`config.mk`:
```
export PLATFORM = ihp-sg13g2
export DESIGN_NAME = param_stack_flat
export DESIGN_NICKNAME = d
export VERILOG_FILES = /design/src/rtl/kgp_stack_pkg.sv /design/src/rtl/param_stack_if.sv /design/src/rtl/stack_ram.sv /design/src/rtl/param_stack.sv /design/src/flat_wrapper.sv
export SDC_FILE = /design/constraint.sdc
export NUM_CORES = 2
export LEC_CHECK = 0
export BUFFER_PORTS_ARGS = -buffer_cell sg13g2_buf_2
export CELL_PAD_IN_SITES_DETAIL_PLACEMENT = 1
export CELL_PAD_IN_SITES_GLOBAL_PLACEMENT = 1
export CORE_MARGIN = 20
export CORE_UTILIZATION = 48
export CTS_CLUSTER_DIAMETER = 200
export DETAILED_ROUTE_END_ITERATION = 8
export PLACE_DENSITY_LB_ADDON = 0.25
export SYNTH_ARGS = -nofsm -noshare
export SYNTH_HDL_FRONTEND = slang
export SYNTH_SLANG_ARGS = --single-unit
export TNS_END_PERCENT = 1
```
`constraint.sdc`:
```
create_clock -name clk -period 1.9 [get_ports clk]
set_input_delay 0.475 -clock clk [delete_from_list [all_inputs] [get_ports clk]]
set_output_delay 0.475 -clock clk [all_outputs]
set_load 0.01 [all_outputs]
```
`src/rtl/kgp_stack_pkg.sv`:
```
// kgp_stack_pkg: shared definitions for the KGP-RISC stack and the control
// unit that drives it.
//   STACK_DATA_W / STACK_DEPTH : default word width and entry count
//   stack_op_e                 : per-cycle stack operation
//   decode_op()                : maps the push/pop request pair onto stack_op_e
package kgp_stack_pkg;

  localparam int STACK_DATA_W = 32;
  localparam int STACK_DEPTH  = 64;

  typedef enum logic [1:0] {
    OP_IDLE = 2'b00,
    OP_PUSH = 2'b01,
    OP_POP  = 2'b10,
    OP_REPL = 2'b11
  } stack_op_e;

  function automatic stack_op_e decode_op(input logic push, input logic pop);
    stack_op_e op;
    case ({push, pop})
      2'b10:   op = OP_PUSH;
      2'b01:   op = OP_POP;
      2'b11:   op = OP_REPL;
      default: op = OP_IDLE;
    endcase
    return op;
  endfunction

endpackage

```
`src/rtl/param_stack_if.sv`:
```
// param_stack_if: request/response bundle between the control unit (master)
// and the stack (slave).
//   push, pop, data_in, err_clr        : master -> stack requests
//   data_out, out_valid                : registered pop result
//   top, count, full, empty            : occupancy / peek status
//   overflow, underflow                : sticky error flags
interface param_stack_if
  import kgp_stack_pkg::*;
#(
  parameter int DATA_W = STACK_DATA_W,
  parameter int DEPTH  = STACK_DEPTH
) ();

  localparam int AW = (DEPTH > 1) ? $clog2(DEPTH) : 1;

  logic              push;
  logic              pop;
  logic [DATA_W-1:0] data_in;
  logic              err_clr;
  logic [DATA_W-1:0] data_out;
  logic              out_valid;
  logic [DATA_W-1:0] top;
  logic [AW:0]       count;
  logic              full;
  logic              empty;
  logic              overflow;
  logic              underflow;

  modport master (
    output push, pop, data_in, err_clr,
    input  data_out, out_valid, top, count, full, empty, overflow, underflow
  );

  modport slave (
    input  push, pop, data_in, err_clr,
    output data_out, out_valid, top, count, full, empty, overflow, underflow
  );

endinterface

```
`src/rtl/stack_ram.sv`:
```
// stack_ram: DEPTH x DATA_W register array, no reset on contents.
//   clk           : write clock
//   we/waddr/wdata: synchronous write port
//   raddr/rdata   : asynchronous read port
module stack_ram #(
  parameter int DATA_W = 32,
  parameter int DEPTH  = 64,
  parameter int AW     = 6
) (
  input  logic              clk,
  input  logic              we,
  input  logic [AW-1:0]     waddr,
  input  logic [DATA_W-1:0] wdata,
  input  logic [AW-1:0]     raddr,
  output logic [DATA_W-1:0] rdata
);

  logic [DATA_W-1:0] mem [DEPTH];

  always_ff @(posedge clk) begin
    if (we) begin
      mem[waddr] <= wdata;
    end
  end

  assign rdata = mem[raddr];

endmodule

```
`src/rtl/param_stack.sv`:
```
// param_stack: parametrised LIFO for call/return addresses and spills.
//   clk   : rising-edge clock
//   reset : asynchronous active-high clear of count, data_out, out_valid, flags
//   bus   : param_stack_if slave (push/pop/data_in/err_clr in; pop result,
//           top peek, count, full/empty and sticky overflow/underflow out)
// count doubles as the write address; valid entries are mem[0..count-1].
module param_stack
  import kgp_stack_pkg::*;
#(
  parameter int DATA_W = STACK_DATA_W,
  parameter int DEPTH  = STACK_DEPTH
) (
  input  logic          clk,
  input  logic          reset,
  param_stack_if.slave  bus
);

  localparam int          AW       = (DEPTH > 1) ? $clog2(DEPTH) : 1;
  localparam logic [AW:0] FULL_CNT = (AW + 1)'(DEPTH);
  localparam logic [AW:0] CNT_ONE  = (AW + 1)'(1);

  logic [AW:0]       count_q, count_d;
  logic [DATA_W-1:0] data_out_q, data_out_d;
  logic              out_valid_q, out_valid_d;
  logic              overflow_q, overflow_d;
  logic              underflow_q, underflow_d;

  logic              is_full, is_empty;
  logic [AW:0]       count_m1;
  logic [AW-1:0]     top_addr;
  logic              ram_we;
  logic [AW-1:0]     ram_waddr;
  logic [DATA_W-1:0] ram_rdata;
  stack_op_e         op;

  assign is_full  = (count_q == FULL_CNT);
  assign is_empty = (count_q == '0);
  assign count_m1 = count_q - CNT_ONE;
  // Park the read address at 0 when empty so it never leaves 0..DEPTH-1.
  assign top_addr = is_empty ? '0 : count_m1[AW-1:0];
  assign op       = decode_op(bus.push, bus.pop);

  stack_ram #(
    .DATA_W (DATA_W),
    .DEPTH  (DEPTH),
    .AW     (AW)
  ) u_ram (
    .clk   (clk),
    .we    (ram_we),
    .waddr (ram_waddr),
    .wdata (bus.data_in),
    .raddr (top_addr),
    .rdata (ram_rdata)
  );

  always_comb begin
    count_d     = count_q;
    data_out_d  = data_out_q;
    out_valid_d = 1'b0;
    // err_clr drops the flags; any error this cycle re-sets them below.
    overflow_d  = overflow_q  & ~bus.err_clr;
    underflow_d = underflow_q & ~bus.err_clr;
    ram_we      = 1'b0;
    ram_waddr   = top_addr;

    case (op)
      OP_PUSH: begin
        if (is_full) begin
          overflow_d = 1'b1;
        end else begin
          ram_we    = 1'b1;
          ram_waddr = count_q[AW-1:0];
          count_d   = count_q + CNT_ONE;
        end
      end
      OP_POP: begin
        if (is_empty) begin
          underflow_d = 1'b1;
        end else begin
          data_out_d  = ram_rdata;
          out_valid_d = 1'b1;
          count_d     = count_m1;
        end
      end
      OP_REPL: begin
        ram_we = 1'b1;
        if (is_empty) begin
          // The pop half fails, the push half still lands at entry 0.
          underflow_d = 1'b1;
          ram_waddr   = '0;
          count_d     = CNT_ONE;
        end else begin
          // Old top is read combinationally before the same-edge overwrite.
          data_out_d  = ram_rdata;
          out_valid_d = 1'b1;
          ram_waddr   = top_addr;
        end
      end
      default: ;
    endcase
  end

  always_ff @(posedge clk or posedge reset) begin
    if (reset) begin
      count_q     <= '0;
      data_out_q  <= '0;
      out_valid_q <= 1'b0;
      overflow_q  <= 1'b0;
      underflow_q <= 1'b0;
    end else begin
      count_q     <= count_d;
      data_out_q  <= data_out_d;
      out_valid_q <= out_valid_d;
      overflow_q  <= overflow_d;
      underflow_q <= underflow_d;
    end
  end

  assign bus.data_out  = data_out_q;
  assign bus.out_valid = out_valid_q;
  assign bus.top       = is_empty ? '0 : ram_rdata;
  assign bus.count     = count_q;
  assign bus.full      = is_full;
  assign bus.empty     = is_empty;
  assign bus.overflow  = overflow_q;
  assign bus.underflow = underflow_q;

endmodule

```
`src/flat_wrapper.sv`:
```
// flat-port wrapper written by rule: the top's interface ports become plain ports
module param_stack_flat import kgp_stack_pkg::*;
#(
  parameter int DATA_W = STACK_DATA_W,
  parameter int DEPTH  = STACK_DEPTH
)
  (clk, reset, bus_push, bus_pop, bus_data_in, bus_err_clr, bus_data_out, bus_out_valid, bus_top, bus_count, bus_full, bus_empty, bus_overflow, bus_underflow);
  param_stack_if #(.DATA_W(DATA_W), .DEPTH(DEPTH)) bus_i ();
  input  logic clk;
  input  logic reset;
  input wire logic [$bits(bus_i.push)-1:0] bus_push;
  input wire logic [$bits(bus_i.pop)-1:0] bus_pop;
  input wire logic [$bits(bus_i.data_in)-1:0] bus_data_in;
  input wire logic [$bits(bus_i.err_clr)-1:0] bus_err_clr;
  output wire logic [$bits(bus_i.data_out)-1:0] bus_data_out;
  output wire logic [$bits(bus_i.out_valid)-1:0] bus_out_valid;
  output wire logic [$bits(bus_i.top)-1:0] bus_top;
  output wire logic [$bits(bus_i.count)-1:0] bus_count;
  output wire logic [$bits(bus_i.full)-1:0] bus_full;
  output wire logic [$bits(bus_i.empty)-1:0] bus_empty;
  output wire logic [$bits(bus_i.overflow)-1:0] bus_overflow;
  output wire logic [$bits(bus_i.underflow)-1:0] bus_underflow;
  assign bus_i.push = bus_push;
  assign bus_i.pop = bus_pop;
  assign bus_i.data_in = bus_data_in;
  assign bus_i.err_clr = bus_err_clr;
  assign bus_data_out = bus_i.data_out;
  assign bus_out_valid = bus_i.out_valid;
  assign bus_top = bus_i.top;
  assign bus_count = bus_i.count;
  assign bus_full = bus_i.full;
  assign bus_empty = bus_i.empty;
  assign bus_overflow = bus_i.overflow;
  assign bus_underflow = bus_i.underflow;
  param_stack #(.DATA_W(DATA_W), .DEPTH(DEPTH)) u_core (.clk(clk), .reset(reset), .bus(bus_i));
endmodule
```
==> flow_metrics.tcl <==
set metrics [dict create \
    gp_congestion 0.549 \
    routed_wl_um 567000 \
    drt-metal2-wl_um 280000 \
    nNetsFinal 12400 \
    synthSimpleGateAreaFrac_pct 5.85 \
    ys_warn_count 1 \
    fillers 22400 \
    cp.arrival_ps 3040 \
    setup_viol 2118 \
    slew_violations 0 \
    io_pins 113 \
    seqCellArea_um2 102000 \
    syn_to_final_growth_pct 28.4 \
    synth_comb_area_leader "multiplexers" \
    fmax_ghz 0.284 \
    fin_ws_ps -1620 \
    cts_sinks 2090 \
    yosysSeqAreaShare_pct 54.3 \
    numCtsBuffers 343 \
    dp.cells 11900 \
    htreeDepth 6 \
    ys_seq_elements 2090 \
    crit_path_max_incr_delay_ps 250 \
    layout_common_cells "mux2_1 (2454), dfrbpq_1 (2085), tiehi (2048)" \
    die-area_um2 445000 \
    post-route-period-util_pct 185 \
    hold_class "input port to register" \
    antenna_cells 0 \
    r2r_cells 31 \
    worstSetupStartpointType "register" \
    tritoncts "done" \
    r2r_setup_slack_ps -1590 \
    hold_viol_final 0 \
    critical_path_class "register to primary output" \
    grt_antenna_before_repair 9 \
    drtPass1Iterations 5 \
    synth_area_um2 189000 \
    avgViaCountPerCell 6.59 \
    initialDrtViolationCount 6845 \
    synth_xor_area_share_pct 0.0385 \
    rows 165 \
    start_util_pct 48.3 \
    chipWidth_um 667 \
    clock_path_buffers 4 \
    synth_compound_area_share_pct 8.69 \
    whs_path_depth 4 \
    grt_pass1_wl_um 779000 \
    wl_metal4_um 35400 \
    synth_area_leaders "dfrbpq_1 (54%), mux2_1 (24%), o21ai_1 (2.5%)" \
    required_ps 1420 \
    grt_pass1_vias 83800 \
    p_leak_nw 10100 \
    drv_fanout 1 \
    synthDistinctLibCells 39 \
    drive_gt1_share_pct 15.8 \
    drv_cap 0 \
    r2r-start "u_core.bus.count[2]" \
    rsz0062_at_grt "yes" \
    hpwlAfterDp_um 435000 \
    tapCellCount 0 \
    pwr_density_cell_nw_per_um2 844 \
    synthMuxAreaShare_pct 24.1 \
    fp.dieH_um 667 \
    crit_fanout 8 \
    slowest_stage "buf_2" \
    ys.flop_type "dfrbpq_1" \
    routedWlPerCell_um 45.8 \
    grt_use_total_pct 15.8 \
    ant_nets 0 \
    synth_area_leader_cell "dfrbpq_1" \
    num_vias 81600 \
    syn_area_per_cell_um2 22.1 \
    grt_max_degree 17 \
    vdd_drop_max_mv 16.9 \
    critPathTopFamily "buffers and inverters" \
    violations "max-fanout violations, negative setup slack" \
    drc 0 \
    netlist.area_leader.share_pct 54.3 \
    critPathMostFrequentCell "buf_2" \
    fin_crit_ps 3520 \
    cp-end-kind "primary output" \
    cp.buffers_inverters 8 \
    cp_cell_sequence "buf_1, buf_2, buf_2, buf_1, and2_1, nor2_1, buf_2, a21oi_1, a221oi_1, or3_1, a22oi_1, buf_4, o21ai_1, buf_4, nor2_2, buf_2" \
    syn_inst 8549 \
    cts-root-buf "buf_16" \
    core_area_um2 391000 \
    fin_util_pct 62.0 \
    clk_pin_slew_ps 30 \
    critical_path.endpoint "bus_top[31]" \
    multi_input_area_um2 73700 \
    crit_path_start "u_core.bus.count[3]" \
    final_common_cell "mux2_1" \
    path_depth 16 \
    port_buffers 112 \
    maxSlewHeadroom_pct 80.0 \
    status "finished, violations left" \
    skew_ps 31.8 \
    fin_cells 12400 \
    dr_wl_metal3_um 251000 \
    setup_tns_ps -1285620 \
    tightestPinTransition_ps 501 \
    clk_latency_ps 480 \
    r2r-end "u_core.bus.data_out[11]" \
    overflow 0 \
]
## how the worst min path moves through the flow
stage / start / end / slack [ps]
after global routing: bus_data_in[15] / u_core.u_ram.mem[18][15] / 120
after detailed placement: u_core.bus.data_out[21] / u_core.bus.data_out[21] / 280
after global placement: u_core.bus.data_out[17] / u_core.bus.data_out[17] / 270
after floorplan: u_core.bus.data_out[20] / u_core.bus.data_out[20] / 290
final: bus_err_clr / u_core.bus.underflow / 260
after CTS: bus_err_clr / u_core.bus.underflow / 70
## area by class of cell
cell class | instances | area share, %
multi-input cells | 5296 | 30.4
flip-flops and latches | 2090 | 42.3
clock inverters | 1 | 0.00225
tie cells | 2048 | 6.14
inverters | 133 | 0.301
clock buffers | 362 | 6.78
repair buffers | 2447 | 14.0
## through the flow
step / power (mW) / worst slack, ps / instance area, um2 / hold WS, ps
after global routing: 210 / -1840 / 242000 / 116
after detailed placement: 154 / -1200 / 220000 / 281
after CTS: 200 / -1640 / 240000 / 73.2
after global placement: 152 / -1170 / 220000 / 273
final: 204 / -1620 / 242000 / 261
after floorplan: 121 / -141 / 204000 / 287
## routing by layer
metal,share of wire (%),vias to the layer above,global-route usage [%]
Metal1,-,38000,-
Metal2,49,40100,37.2
Metal3,44,3441,25.6
Metal4,6.2,85,1.31
Metal5,0.22,-,0.0437
## flip-flops by register name, summed over array words and instances, names as in the netlist
signal and cells:
u_core.u_ram.mem 2048, u_core.bus.data_out 32, u_core.bus.count 7, u_core.bus.out_valid 1
u_core.bus.overflow 1, u_core.bus.underflow 1
## synthesized netlist by cell type (20+ instances only)
| cell | n |
|---|---|
| a21o_1 | 125 |
| a21oi_1 | 364 |
| a221oi_1 | 303 |
| a22oi_1 | 226 |
| and2_1 | 58 |
| and3_1 | 31 |
| buf_1 | 358 |
| buf_2 | 264 |
| buf_4 | 253 |
| buf_8 | 148 |
| dfrbpq_1 | 2090 |
| inv_1 | 130 |
| mux2_1 | 2455 |
| mux4_1 | 26 |
| nand2_1 | 385 |
| nand2b_1 | 158 |
| nand3_1 | 144 |
| nor2_1 | 258 |
| nor2b_1 | 34 |
| nor3_1 | 56 |
| nor4_1 | 20 |
| o21ai_1 | 511 |
| or3_1 | 65 |
## cells by family after synthesis
kind of cell    Yosys count
compound gates         1530
xor+xnor                  5
mux                    2481
flops                  2090
buf+inv                1162
simple gates           1280
other cells               1
## worst reg2reg max path: cells and delay by family, from the launching register on
family | cells | stage delay [ps]
flops | 1 | 240
mux | 1 | 90
simple gates | 3 | 650
buf+inv | 23 | 1940
compound gates | 4 | 470
## report_power, final
group / switching (mW) / total [mW] / internal (mW)
sequential: 6.10 / 88.0 / 81.9
clock: 14.5 / 42.2 / 27.7
combinational: 38.4 / 74.2 / 35.7
total: 59.0 / 204 / 145
## timing repair
item,4_1_cts,5_1_grt
setup buffers,101,71
resized for setup,369,238
endpoints found under the setup margin,2127,2125
pin swaps,119,118
hold buffers,0,0
Power figures use the tool's default switching activity.
